<file path="src/rtl/hazard_ctrl.sv">
// hazard_ctrl: D-stage stall and forwarding-select generation for the
// five-stage MIPS core. Tracks destination/Tnew of instructions in E, M, W.
// Optional stall-cycle counter: define HAZARD_PERF_EN to build it.
module hazard_ctrl (
   input  logic        clk,
   input  logic        reset,
   input  logic [4:0]  d_rs,
   input  logic [4:0]  d_rt,
   input  logic [4:0]  d_a3,
   input  logic        d_calc_r,
   input  logic        d_calc_i,
   input  logic        d_load,
   input  logic        d_store,
   input  logic        d_branch,
   input  logic        d_jal,
   input  logic        d_jr,
   output logic        stall,
   output logic [1:0]  fwd_d_rs,
   output logic [1:0]  fwd_d_rt,
   output logic [1:0]  fwd_e_rs,
   output logic [1:0]  fwd_e_rt,
   output logic        fwd_m_rt,
   output logic [31:0] stall_cnt
);

   typedef struct packed {
      logic [4:0] a3;
      logic [1:0] tnew;
      logic [4:0] rs;
      logic [4:0] rt;
   } rec_t;

   // E keeps the full record; M and W only keep the fields anything reads
   // afterwards (M.rs and all of W except a3 have no consumer).
   rec_t       e_q, e_d;
   logic [4:0] m_a3_q, m_a3_d, m_rt_q, m_rt_d, w_a3_q, w_a3_d;
   logic [1:0] m_tnew_q, m_tnew_d;

   logic       writes, use_rs, use_rt, hz_rs, hz_rt;
   logic [1:0] tnew_d, tuse_rs, tuse_rt;

   function automatic logic [1:0] dec_sat(input logic [1:0] t);
      return (t == 2'd0) ? 2'd0 : t - 2'd1;
   endfunction

   // D-stage select: nearest ready producer wins; W is always ready
   function automatic logic [1:0] sel_d(input logic [4:0] r,
                                        input logic [4:0] ea3, input logic [1:0] et,
                                        input logic [4:0] ma3, input logic [1:0] mt,
                                        input logic [4:0] wa3);
      if (r == 5'd0)                    return 2'b00;
      if (ea3 == r && et == 2'd0)       return 2'b01;
      if (ma3 == r && mt == 2'd0)       return 2'b10;
      if (wa3 == r)                     return 2'b11;
      return 2'b00;
   endfunction

   // E-stage select: M when its result is ready, else W
   function automatic logic [1:0] sel_e(input logic [4:0] r,
                                        input logic [4:0] ma3, input logic [1:0] mt,
                                        input logic [4:0] wa3);
      if (r == 5'd0)                    return 2'b00;
      if (ma3 == r && mt == 2'd0)       return 2'b01;
      if (wa3 == r)                     return 2'b10;
      return 2'b00;
   endfunction

   // decode what the D instruction produces (Tnew) and when it needs operands (Tuse)
   always_comb begin
      writes  = d_calc_r | d_calc_i | d_load | d_jal;
      tnew_d  = 2'd0;
      if (d_calc_r | d_calc_i) tnew_d = 2'd1;
      if (d_load)              tnew_d = 2'd2;
      use_rs  = d_branch | d_jr | d_calc_r | d_calc_i | d_load | d_store;
      tuse_rs = (d_branch | d_jr) ? 2'd0 : 2'd1;
      use_rt  = d_branch | d_calc_r | d_store;
      tuse_rt = d_branch ? 2'd0 : (d_store ? 2'd2 : 2'd1);
   end

   // stall when a used source is produced later than it is needed
   always_comb begin
      hz_rs = use_rs && (d_rs != 5'd0) &&
              ((e_q.a3 == d_rs && e_q.tnew > tuse_rs) ||
               (m_a3_q == d_rs && m_tnew_q > tuse_rs));
      hz_rt = use_rt && (d_rt != 5'd0) &&
              ((e_q.a3 == d_rt && e_q.tnew > tuse_rt) ||
               (m_a3_q == d_rt && m_tnew_q > tuse_rt));
      stall = hz_rs | hz_rt;
   end

   // forwarding-mux selects for D compare, ALU operands and DM write data
   always_comb begin
      fwd_d_rs = sel_d(d_rs, e_q.a3, e_q.tnew, m_a3_q, m_tnew_q, w_a3_q);
      fwd_d_rt = sel_d(d_rt, e_q.a3, e_q.tnew, m_a3_q, m_tnew_q, w_a3_q);
      fwd_e_rs = sel_e(e_q.rs, m_a3_q, m_tnew_q, w_a3_q);
      fwd_e_rt = sel_e(e_q.rt, m_a3_q, m_tnew_q, w_a3_q);
      fwd_m_rt = (m_rt_q != 5'd0) && (w_a3_q == m_rt_q);
   end

   // next records: bubble into E on stall, M/W always advance with Tnew aging
   always_comb begin
      e_d = '0;
      if (!stall) begin
         e_d.a3   = writes ? d_a3 : 5'd0;
         e_d.tnew = tnew_d;
         e_d.rs   = d_rs;
         e_d.rt   = d_rt;
      end
      m_a3_d   = e_q.a3;
      m_tnew_d = dec_sat(e_q.tnew);
      m_rt_d   = e_q.rt;
      w_a3_d   = m_a3_q;
   end

   // shadow record registers
   always_ff @(posedge clk or posedge reset) begin
      if (reset) begin
         e_q      <= '0;
         m_a3_q   <= 5'd0;
         m_tnew_q <= 2'd0;
         m_rt_q   <= 5'd0;
         w_a3_q   <= 5'd0;
      end else begin
         e_q      <= e_d;
         m_a3_q   <= m_a3_d;
         m_tnew_q <= m_tnew_d;
         m_rt_q   <= m_rt_d;
         w_a3_q   <= w_a3_d;
      end
   end

`ifdef HAZARD_PERF_EN
   logic [31:0] stall_cnt_q, stall_cnt_d;

   // saturating count of stalled cycles
   always_comb begin
      stall_cnt_d = stall_cnt_q;
      if (stall && stall_cnt_q != 32'hFFFF_FFFF) stall_cnt_d = stall_cnt_q + 32'd1;
   end

   // stall counter register
   always_ff @(posedge clk or posedge reset) begin
      if (reset) stall_cnt_q <= 32'd0;
      else       stall_cnt_q <= stall_cnt_d;
   end

   assign stall_cnt = stall_cnt_q;
`else
   assign stall_cnt = 32'h0;
`endif

endmodule

</file>
<file path="config.mk">
export PLATFORM = asap7
export DESIGN_NAME = hazard_ctrl
export DESIGN_NICKNAME = d
export VERILOG_FILES = /design/src/rtl/hazard_ctrl.sv
export SDC_FILE = /design/constraint.sdc
export NUM_CORES = 1
export LEC_CHECK = 0
export ABC_AREA = 1
export BUFFER_PORTS_ARGS = -buffer_cell BUFx2_ASAP7_75t_R
export CAP_MARGIN = 15
export CELL_PAD_IN_SITES_DETAIL_PLACEMENT = 1
export CELL_PAD_IN_SITES_GLOBAL_PLACEMENT = 2
export CORE_ASPECT_RATIO = 0.5
export CORE_MARGIN = 1
export CORE_UTILIZATION = 35
export CORNER = BC
export CTS_CLUSTER_DIAMETER = 5
export DETAILED_ROUTE_END_ITERATION = 6
export HOLD_SLACK_MARGIN = 6.0
export PLACE_DENSITY = 0.77
export SETUP_SLACK_MARGIN = 10.0
export SLEW_MARGIN = 20
export SYNTH_ARGS = -nofsm -noshare
export SYNTH_HDL_FRONTEND = slang
export SYNTH_SLANG_ARGS = --single-unit
</file>
<file path="constraint.sdc">
# times in ps, capacitances in fF
create_clock -name clk -period 230 [get_ports clk]
set_input_delay 11.5 -clock clk [delete_from_list [all_inputs] [get_ports clk]]
set_output_delay 11.5 -clock clk [all_outputs]
set_load 5 [all_outputs]
</file>
# After elaboration in Yosys (flattened, before gate mapping)
# Cells that the tools add are included.
[op_classes]
add_sub_neg = 1
mul = 0
div = 0
n_lt_le_gt_ge = 4
n_eq_ne = 11
shifts = 0
mux = 68
bitwise = 11
n_reduce_logical = 26
[ops]
columns = ["cell", "n"]
rows = [
  ["$mux W2", 32],
  ["$eq A5 B5 Y1", 11],
  ["$mux W1", 34],
  ["$logic_not A5 Y1", 4],
  ["$mux W17", 1],
  ["$logic_and A1 B1 Y1", 15],
  ["$reduce_bool A5 Y1", 3],
  ["$or A1 B1 Y1", 11],
  ["$mux W5", 1],
  ["$gt A2 B1 Y1", 2],
  ["$gt A2 B2 Y1", 2],
  ["$logic_not A2 Y1", 2],
  ["$logic_or A1 B1 Y1", 2],
  ["$sub A2 B1 Y2 const B", 1],
]
[word_totals]
ff_bits = 34
latch_bits = 0
ram_bits = 0
rom_bits = 0
inputBits = 24
output_inout_bits = 42
n_memories = 0

# Depth between registers and ports, before layout
# Gate-level depths: netlist of run 1.
[depth]
ltp_word = 13
depth_mapped = 8

# Worst setup path after synthesis of run 1
# No wires, ideal clock.
[synth_timing]
path_kind = "reg-to-reg"
startpoint = "reg m_a3_q[1]"
endpoint = "reg e_q[10] in the netlist's numbering"
setup_ps = 15.1
t_arrival_ps = 166.2
required_ps = 214.9
setup_slack_ps = 48.7
stages_incl_launch_ff = 8
path_buffers = 2
period_less_slack_ps = 181.3
path_cell_list = "DFFASRHQNx1 > XOR2x2 > AND3x4 > NAND3x1 > AOI21x1 > BUFx6f > BUFx12f > NOR3x2"
[synth_lines]
columns = ["item", "line_no", "source"]
rows = [
  ["start, declared", "36", "logic [4:0] m_a3_q, m_a3_d, m_rt_q, m_rt_d, w_a3_q, w_a3_d;"],
  ["start signal, assigned", "125", "m_a3_q <= m_a3_d;"],
  ["end signal, assigned", "118", "e_q <= '0;"],
  ["end signal, assigned", "124", "e_q <= e_d;"],
  ["end, declared", "35", "rec_t e_q, e_d;"],
]

# Worst setup path in the final report of run 1
[layout_timing]
startpoint = "reg m_a3_q[2]"
endpoint = "out fwd_d_rs[0]"
[layout_between]
elab_chain_cells = 8
elab_cells_between_ends = 11
cone_classes = "eq/ne: 1; mux: 9; reduce/logical: 1"
[layout_lines]
columns = ["item", "line_no", "source"]
rows = [
  ["$eq A5 B5 Y1 *", "53", "if (ma3 == r && mt == 2'd0) return 2'b10;"],
  ["$logic_and A1 B1 Y1 *", "53", ""],
  ["$mux W2 or $mux W1 (tied branches)", "53", ""],
  ["$mux W2 or $mux W1 (tied branches)", "54, 53", ""],
  ["$mux W2 or $mux W1 (tied branches)", "55, 52", ""],
  ["$mux W2 *", "54", "if (wa3 == r) return 2'b11;"],
  ["$mux W2 *", "53", ""],
  ["$mux W2 *", "52", "if (ea3 == r && et == 2'd0) return 2'b01;"],
  ["end, declared", "18", "output logic [1:0] fwd_d_rs,"],
]
# Every way passes the cells marked *; elsewhere a longest branch is shown, timed or not. The select of a mux whose other input is x is not followed.

==> impl_metrics.json, run 1 <==
{
  "diodes": 0,
  "worst-path-buf-inv": 2,
  "dpl.hpwl_um": 652.1,
  "fill_cells": 716,
  "synth_comb_area_leader": "simple AND/OR/NAND/NOR gates",
  "p_per_area_nw_per_um2": 13980,
  "min_period_ps": 218.2,
  "async_flop_share": 1.000,
  "grt_pass1_vias": 2655,
  "grt_pass1_wl_mm": 1.308,
  "ys_seq_elements": 34,
  "cpPeakStageDelay_ps": 47,
  "synthAdderAreaFrac": 0,
  "cp_cell_sequence": "BUFx3 > XOR2x2 > AND3x4 > NAND3x2 > NAND3x1 > AOI21x1 > BUFx3",
  "cp_max_fo": 3,
  "cts_tree": "done",
  "cts_num_sinks": 34,
  "drt_iter0_drc": 25,
  "slew_headroom": 0.6864,
  "fin_ws_ps": 11.77,
  "ir_drop_mv": 3.484,
  "path_delay_family": "simple AND/OR/NAND/NOR gates",
  "critPathLaunchType": "register",
  "max_cap_violations": 0,
  "grt-ovfl-total": 0,
  "crit_path_frequent_cell": "BUFx3",
  "worstPathArrival_ps": 207,
  "drive_gt1_frac": 0.4515,
  "io_pins": 66,
  "clk_latency_ps": 41,
  "hold_slack_ps": 6.498,
  "rows": 27,
  "path_clk_slew_ps": 17,
  "io_buffers": 33,
  "slew_violations": 0,
  "grt_max_degree": 20,
  "multiInputGateArea_um2": 21.23,
  "tightest_slew_ps": 100.4,
  "outcome": "finished, final reports clean",
  "min_period_over_period": 0.9488,
  "clockBufferDepth": 2,
  "drc": 0,
  "route.final.wire_length_um": 826,
  "synth.cell_area_um2": 39.06,
  "placed_area_um2": 43.07,
  "ctsRootBufferMaster": "BUFx4",
  "yosysTopAreaCellShare": 0.3300,
  "track_usage": 0.06488,
  "pre_cts_ws_ps": 37.73,
  "syn_to_final_growth_pct": 25.23,
  "max_freq_mhz": 4582,
  "seq_area_um2": 12.89,
  "place_congestion": 0.5381,
  "p_leak_nw": 27.59,
  "yosysMostFrequentCell": "INVx1",
  "synthFlopType": "DFFASRHQNx1",
  "synth_cells": 266,
  "dr.pass1.iters": 3,
  "dieArea_um2": 160.4,
  "yosysUniqueCellTypes": 33,
  "fin_area_um2": 48.92,
  "core_um2": 108.7,
  "setup_viol": 0,
  "synth_top_area_cell": "DFFASRHQNx1",
  "synth.area.top_cells": "DFFASRHQNx1, XNOR2x2, XOR2x2",
  "hp-class": "input port to register",
  "criticalPathCategory": "register to output pin",
  "yosys.area_share.simple": 0.2721,
  "required_ps": 219,
  "via_count": 2552,
  "synth-compound-area-share": 0.07540,
  "fin_nets": 415,
  "crit_path_top_delay_cell": "DFFASRHQNx1",
  "die_h_um": 9.470,
  "wl_per_cell_um": 1.852,
  "clock-skew-final_ps": 2.263,
  "viasPerCell": 5.722,
  "cts_buffers": 5,
  "cts_max_level": 2,
  "synthXorXnorAreaFrac": 0.1892,
  "yosys-top-cells-count": "INVx1, BUFx2, DFFASRHQNx1",
  "yosysWarnings": 1,
  "ant_nets": 0,
  "die_w_um": 16.94,
  "syn_avg_cell_area_um2": 0.1468,
  "tns_ps": 0,
  "start_util": 0.3595,
  "end_kind": "output pin",
  "synth-seq-area-share": 0.3300,
  "hold_viol": 0,
  "power_mw": 0.6837,
  "rsz0062_at_grt": "yes"
}
## placed cells by master, fill, tap and decap left out, types with 7 or more instances in the layout
cell type	Yosys	final
NOR3x1	9	9
TIEHIx1	1	34
NAND2x1	15	14
DFFASRHQNx1	34	34
XNOR2x2	26	26
BUFx3	1	39
NOR2x1	13	12
TIELOx1	1	32
BUFx2	34	48
NOR3x2	10	10
INVx1	37	36
AOI21x1	7	7
XOR2x2	19	19
## final cells by class
type                       instances  share of cell area
clock buffer                       6             0.01401
clock inverter                     2            0.002981
inverter                          39             0.03577
multi-input combinational        152              0.4340
sequential                        34              0.2635
tap                               54             0.03219
tie                               66             0.05902
timing repair buffer              93              0.1586
## state kept, by name (all words and copies together) (netlist names)
signal,cells
e_q,7
m_a3_d,5
m_a3_q,5
m_rt_d,5
m_rt_q,5
w_a3_q,5
m_tnew_q,2
## tightest hold or removal path, delay by kind of cell
family,cells,cell delay [ps]
buf+inv,3,37
simple gates,1,11
## worst paths after layout
check                      depth (start not counted)  startpoint  slack [ps]          end
max                                                7   m_a3_q[2]          12  fwd_d_rs[0]
min in group asynchronous                          4       reset          13    w_a3_q[1]
max reg2reg                                        8   m_a3_q[2]          28    m_a3_d[4]
min reg2reg                                        1     e_q[10]          43  m_tnew_q[1]
max in group asynchronous                          5       reset         153    m_a3_q[2]
min                                                4     d_rs[4]           6       e_q[9]
## repair_timing
item / CTS / global route
resized for setup: 4 / 16
hold buffers: 23 / 0
endpoints found under the hold margin: 31 / 0
endpoints found under the setup margin: 9 / 9
setup buffers: 24 / 6
pin swaps: 4 / 15
## report_power, final
part	switching [mW]	internal, mW	leakage, nW
combinational	0.143	0.156	23.0
clock	0.0812	0.0761	0.631
sequential	0.0261	0.202	3.99
total	0.250	0.434	27.6
## metrics by stage
stage / util / std cells
after global routing: 0.4502 / 446
final: 0.4502 / 446
after floorplan: - / 330
after global placement: 0.3964 / 385
after detailed placement: 0.3964 / 385
after CTS: 0.4408 / 440
## logic make-up (layout without fill, tap and decap cells)
kind of cell           after synthesis  count (layout)
AND/OR/NAND/NOR                     81              81
flip-flops                          34              34
AO/OA/AOI/OAI                       25              25
XOR/XNOR                            46              46
buffers and inverters               78             140
other                                2              66
## per-layer routing
metal | global-route usage | wire length [um] | part of all wire
M5 | 0.01220 | 16 | 0.019
M6 | 0 | 0 | 0
M2 | 0.1399 | 327 | 0.40
M3 | 0.1374 | 416 | 0.50
M7 | 0 | 0 | 0
M4 | 0.02342 | 66 | 0.080
Note: power is estimated with default switching activity, not from simulation.
==> run 2, diff against run 1 <==
--- a/config.mk
+++ b/config.mk
@@ -5,7 +5,6 @@
 export SDC_FILE = /design/constraint.sdc
 export NUM_CORES = 1
 export LEC_CHECK = 0
-export ABC_AREA = 1
 export BUFFER_PORTS_ARGS = -buffer_cell BUFx2_ASAP7_75t_R
 export CAP_MARGIN = 15
 export CELL_PAD_IN_SITES_DETAIL_PLACEMENT = 1
@@ -17,7 +16,7 @@
 export CTS_CLUSTER_DIAMETER = 5
 export DETAILED_ROUTE_END_ITERATION = 6
 export HOLD_SLACK_MARGIN = 6.0
-export PLACE_DENSITY = 0.77
+export PLACE_DENSITY = 0.79
 export SETUP_SLACK_MARGIN = 10.0
 export SLEW_MARGIN = 20
 export SYNTH_ARGS = -nofsm -noshare
==> run 2 against run 1 <==
Effect of this change:
- the flow now finishes with violations (negative setup slack)
- sequential power is essentially flat
- area after synthesis shrank 14%
- sequential share of layout area grew 2.2 points
- register-to-register slack lost 15 ps
- first-iteration DRC count grew to 2.6 times the previous value
- largest cell class unchanged
- highest routed layer unchanged
- final area shrank 7.6%
- die area shrank 12%
- non-clock buffer count grew 11
- via count shrank 2.7%
- cell count shrank 4.7%
- synthesized cell count shrank 11%
==> impl_metrics.json, run 2 <==
{
  "outcome": "complete, but fails checks",
  "violations": "negative setup slack",
  "yosysUniqueCellTypes": 32,
  "r2r_cells": 7,
  "fin_ws_ps": -3.193,
  "worstPathArrival_ps": 222,
  "dr.pass1.iters": 4,
  "fin_area_um2": 45.20,
  "hold_path_depth": 4,
  "cp_max_fo": 3,
  "min_period_ps": 233.2,
  "final_common_cell": "BUFx2",
  "clk_latency_ps": 41,
  "syn_to_final_growth_pct": 34.26,
  "drc": 0,
  "placed_area_um2": 37.94,
  "yosysWarnings": 1,
  "place_congestion": 0.5285,
  "cts_tree": "done",
  "end_kind": "output pin",
  "seq_area_um2": 12.89,
  "pre_cts_ws_ps": 20.43,
  "hp-class": "input port to register",
  "viasPerCell": 5.842,
  "clock-skew-final_ps": 1.748,
  "critPathLaunchType": "register",
  "setup_viol": 1,
  "power_mw": 0.6854,
  "cts_max_level": 2,
  "synth.cell_area_um2": 33.67,
  "io_buffers": 33,
  "rsz0062_at_grt": "yes",
  "synth.area.top_cells": "DFFASRHQNx1, XOR2x2, BUFx2",
  "ir_drop_mv": 3.399,
  "min_period_over_period": 1.014,
  "wl_per_cell_um": 1.845,
  "fin_nets": 398,
  "grt_pass1_vias": 2543,
  "synth-seq-area-share": 0.3828,
  "regMostFlops": "e_q",
  "hold_viol": 0,
  "route.final.wire_length_um": 784,
  "yosysTopAreaCellShare": 0.3828,
  "die_h_um": 8.935,
  "syn_avg_cell_area_um2": 0.1414,
  "clockBufferDepth": 2,
  "path_clk_slew_ps": 16,
  "ctsRootBufferMaster": "BUFx4",
  "max_freq_mhz": 4288,
  "diodes": 0,
  "slew_headroom": 0.5826,
  "yosys-top-cells-count": "BUFx2, DFFASRHQNx1, INVx1",
  "multiInputGateArea_um2": 16.93,
  "ys_seq_elements": 34,
  "hold_slack_ps": 11.10,
  "grt_max_degree": 22,
  "tightest_slew_ps": 133.6,
  "synth_cells": 238,
  "synthFlopType": "DFFASRHQNx1",
  "synth_top_area_cell": "DFFASRHQNx1",
  "criticalPathCategory": "register to output pin",
  "cts_buffers": 5,
  "via_count": 2483,
  "drive_gt1_frac": 0.5253,
  "track_usage": 0.06834,
  "fill_cells": 658,
  "p_per_area_nw_per_um2": 15160,
  "ant_nets": 0,
  "dpl.hpwl_um": 587.4,
  "start_util": 0.3608,
  "dieArea_um2": 141.8,
  "slew_violations": 0,
  "most-common-layout-cells": "BUFx2, DFFASRHQNx1, TIEHIx1",
  "rows": 25,
  "grt_pass1_wl_mm": 1.208,
  "cts_num_sinks": 34,
  "core_um2": 93.31,
  "die_w_um": 15.87,
  "drt_iter0_drc": 64,
  "io_pins": 66,
  "grt-ovfl-total": 0,
  "largest_reg_flops": 7,
  "max_cap_violations": 0,
  "async_flop_share": 1.000,
  "required_ps": 219,
  "p_leak_nw": 26.23
}
run 2: cell count changes after synthesis, moves of 5 or more:
cell,before,now
XNOR2x2,26,15
NOR3x2,10,0
AND3x2,0,9
NAND2x1,15,6
NOR2x1,13,4
NOR3x1,9,0
XOR2x2,19,28
NAND3x1,7,0
AND5x1,3,9
AND4x2,0,5
AO22x1,5,0
AOI21x1,7,2
run 2: report_power, final:
group	internal, mW	switching (mW)	total, mW	leakage, nW
Combinational	0.155	0.121	0.276	21.4
Clock	0.103	0.0783	0.182	0.826
Sequential	0.203	0.0245	0.228	3.98
Total	0.462	0.223	0.685	26.2
run 2: cells by family after synthesis:
logic type,count (synthesis),share of synthesized area
AO/OA/AOI/OAI,25,0.09138
other,2,0.002599
AND/OR/NAND/NOR,61,0.1784
flip-flops,34,0.3828
XOR/XNOR,44,0.2100
buffers and inverters,72,0.1347
run 2: what timing repair did:
action	CTS	global route
setup buffers	20	3
endpoints found under the hold margin	37	0
hold buffers	41	0
endpoints found under the setup margin	9	9
pin swaps	21	8
resized for setup	19	8
cloned	0	0
run 2: path summary, 6_finish.rpt:
path,from,endpoint,slack (ps)
max,m_a3_q[1],fwd_d_rs[1],-3
max in group asynchronous,reset,m_tnew_q[1],154
max reg2reg,m_a3_d[1],e_q[7],13
min reg2reg,e_q[10],m_tnew_q[1],42
min,d_calc_r,e_q[10],11
min in group asynchronous,reset,e_q[5],15
run 2: routing by layer:
layer	up-vias	GRT usage	wire [um]
M7	-	0	0
M6	0	0	0
M5	0	0.01737	25
M4	28	0.02782	70
M3	117	0.1488	395
M2	1378	0.1368	292
M1	960	-	-
run 2: per-stage QoR:
step,setup TNS [ps],cells,util
floorplan,0,302,-
global placement,0,354,0.4066
detailed placement,0,354,0.4066
CTS,-3.778,422,0.4758
global route,-17.26,425,0.4844
finish,-3.193,425,0.4844
run 2: final cells by class:
cell class              instances  area share
multi-input cells             130      0.3745
well taps                      50     0.03226
flip-flops and latches         34      0.2852
tie cells                      66     0.06387
clock buffers                   7     0.02032
clock inverters                 1    0.001935
inverters                      33     0.03323
repair buffers                104      0.1887
run 2: critical path: stages, from the launching register on:
cell,delay (ps)
DFFASRHQNx1,48
BUFx3,17
XNOR2x2,24
AOI221x1,10
AND4x2,31
AO21x1,15
AND3x1,18
BUFx3,17
==> run 3, diff against run 2 <==
--- a/config.mk
+++ b/config.mk
@@ -6,7 +6,7 @@
 export NUM_CORES = 1
 export LEC_CHECK = 0
 export BUFFER_PORTS_ARGS = -buffer_cell BUFx2_ASAP7_75t_R
-export CAP_MARGIN = 15
+export CAP_MARGIN = 20
 export CELL_PAD_IN_SITES_DETAIL_PLACEMENT = 1
 export CELL_PAD_IN_SITES_GLOBAL_PLACEMENT = 2
 export CORE_ASPECT_RATIO = 0.5
@@ -17,7 +17,7 @@
 export DETAILED_ROUTE_END_ITERATION = 6
 export HOLD_SLACK_MARGIN = 6.0
 export PLACE_DENSITY = 0.79
-export SETUP_SLACK_MARGIN = 10.0
+export SETUP_SLACK_MARGIN = 2.0
 export SLEW_MARGIN = 20
 export SYNTH_ARGS = -nofsm -noshare
 export SYNTH_HDL_FRONTEND = slang
==> run 3 against run 2 <==
Effect of this change:
- the flow still finishes with violations (negative setup slack)
- register-to-register slack about the same
- setup slack better by 0.21 ps
- maximum frequency about the same
- critical path depth unchanged
- clock skew barely moved
- cell count is 0.47% lower
- die area stayed put
- critical endpoint unchanged
- largest power group unchanged
- highest routed layer unchanged
==> impl_metrics.json, run 3 (synthesis results as in run 2) <==
{
  "clockBufferDepth": 2,
  "place_congestion": 0.5285,
  "p_leak_nw": 25.60,
  "diodes": 0,
  "pre_cts_ws_ps": 20.43,
  "comb_power_share": 0.397,
  "core_um2": 93.31,
  "ir_drop_mv": 3.329,
  "cts_buffers": 5,
  "dr.pass1.iters": 4,
  "power_mw": 0.6776,
  "internal-power_mw": 0.4585,
  "die_h_um": 8.935,
  "crit_path_top_delay_cell": "DFFASRHQNx1",
  "fin_nets": 396,
  "slew_violations": 0,
  "ctsRootBufferMaster": "BUFx4",
  "p_per_area_nw_per_um2": 15250,
  "cts_max_level": 2,
  "p_sw_frac": 0.3233,
  "violations": "negative setup slack",
  "cts_tree": "done",
  "dieArea_um2": 141.8,
  "hp-class": "input port to register",
  "most-common-layout-cells": "BUFx2, DFFASRHQNx1, TIEHIx1",
  "dpl.hpwl_um": 587.4,
  "max_freq_mhz": 4292,
  "rsz0062_at_grt": "yes",
  "fin_cells": 423,
  "io_pins": 66,
  "start_util": 0.3608,
  "grt-ovfl-total": 0,
  "route.final.wire_length_um": 768,
  "top_usage_layer": "M3",
  "outcome": "complete, but fails checks",
  "path_clk_slew_ps": 16,
  "clk_latency_ps": 41,
  "regMostFlops": "e_q",
  "track_usage": 0.06763,
  "criticalPathCategory": "register to output pin",
  "min_period_over_period": 1.013,
  "grtUsagem3": 0.1481,
  "clock-skew-final_ps": 1.744,
  "crit_path_frequent_cell": "BUFx3",
  "slew_headroom": 0.5850,
  "path_delay_family": "simple AND/OR/NAND/NOR gates",
  "grt_pass1_vias": 2521,
  "wl_per_cell_um": 1.816,
  "worstPathArrival_ps": 221,
  "worst-path-buf-inv": 2,
  "required_ps": 219,
  "p_sw_mw": 0.2191,
  "die_w_um": 15.87,
  "cts_num_sinks": 34,
  "cpPeakStageDelay_ps": 48,
  "drt_iter0_drc": 54,
  "via_count": 2471,
  "cp_cell_sequence": "BUFx3 > XNOR2x2 > AOI221x1 > AND4x2 > AO21x1 > AND3x1 > BUFx3",
  "drive_gt1_frac": 0.5067,
  "setup_viol": 1,
  "fin_ws_ps": -2.981,
  "drc": 0,
  "max_cap_violations": 0,
  "fin_area_um2": 44.44,
  "clkPwrFrac": 0.267,
  "min_period_ps": 233.0,
  "end_kind": "output pin",
  "largest_reg_flops": 7,
  "rows": 25,
  "grt_use_m4": 0.02782,
  "hold_viol": 0,
  "tightest_slew_ps": 132.8,
  "ant_nets": 0,
  "grt_max_degree": 22,
  "viasPerCell": 5.842,
  "syn_to_final_growth_pct": 32.01,
  "grt_pass1_wl_mm": 1.194,
  "final_common_cell": "BUFx2",
  "cp_max_fo": 3,
  "placed_area_um2": 37.94,
  "gr-usage-m2": 0.1345,
  "seqPwrFrac": 0.336,
  "critPathLaunchType": "register",
  "io_buffers": 33,
  "place_inst": 354
}
[run 3: cell types whose count changed in the layout (fill, tap and decap cells not counted), moves of 2 or more]
cell / previous run / this run
AND5x2: 4 / 2
INVx1: 29 / 33
BUFx2: 65 / 67
BUFx3: 32 / 30
INVx2: 4 / 0
AND5x1: 5 / 7
[run 3: repair_timing]
action | in CTS | in global routing
setup buffers | 20 | 1
hold buffers | 41 | 0
pin swaps | 9 | 10
resized for setup | 5 | 11
hold endpoints to repair | 37 | 0
endpoints found under the setup margin | 7 | 7
[run 3: worst reg2reg max path, delay by kind of cell (launching register included)]
family | cells | stage delay, ps
and+or+nand+nor | 2 | 41
buffers and inverters | 2 | 42
AOI/OAI and AO/OA | 3 | 67
DFF | 1 | 54
[run 3: worst paths after layout]
kind                            from          end  slack [ps]  cells after the start
setup / recovery           m_a3_q[1]  fwd_d_rs[1]          -3                      7
hold / removal              d_calc_r      e_q[10]          11                      4
setup reg to reg           m_a3_d[1]       e_q[7]          12                      7
hold reg to reg              e_q[10]  m_tnew_q[1]          42                      1
max in group asynchronous      reset  m_tnew_q[1]         155                      4
min in group asynchronous      reset       e_q[5]          14                      3
[run 3: metal layers]
metal	vias to the layer above	wire length, um
M2	1359	280
M1	956	-
M5	0	25
M7	-	0
M6	0	0
M3	128	385
M4	28	77
[run 3: area by class of cell]
cell class / instances / area, um^2
fill: 662 / 48.87
multi-input combinational: 130 / 16.52
sequential: 34 / 12.89
timing repair buffer: 102 / 8.238
tie: 66 / 2.887
tap: 50 / 1.458
inverter: 33 / 1.443
clock buffer: 7 / 0.9185
clock inverter: 1 / 0.08748
[run 3: power by group through the flow]
stage	Clock, mW	Sequential [mW]	Combinational, mW
3_3_place_gp	0	0.239	0.214
2_1_floorplan	0	0.234	0.196
4_1_cts	0.184	0.228	0.262
3_5_place_dp	0	0.240	0.217
6_report	0.181	0.228	0.269
5_1_grt	0.191	0.229	0.279
[run 3: through the flow]
step	hold WS (ps)	util	TNS [ps]
2_1_floorplan	10.29	-	0
3_3_place_gp	23.58	0.4066	0
3_5_place_dp	23.18	0.4066	0
4_1_cts	10.09	0.4692	-3.778
5_1_grt	10.70	0.4763	-15.70
6_report	10.92	0.4763	-2.981
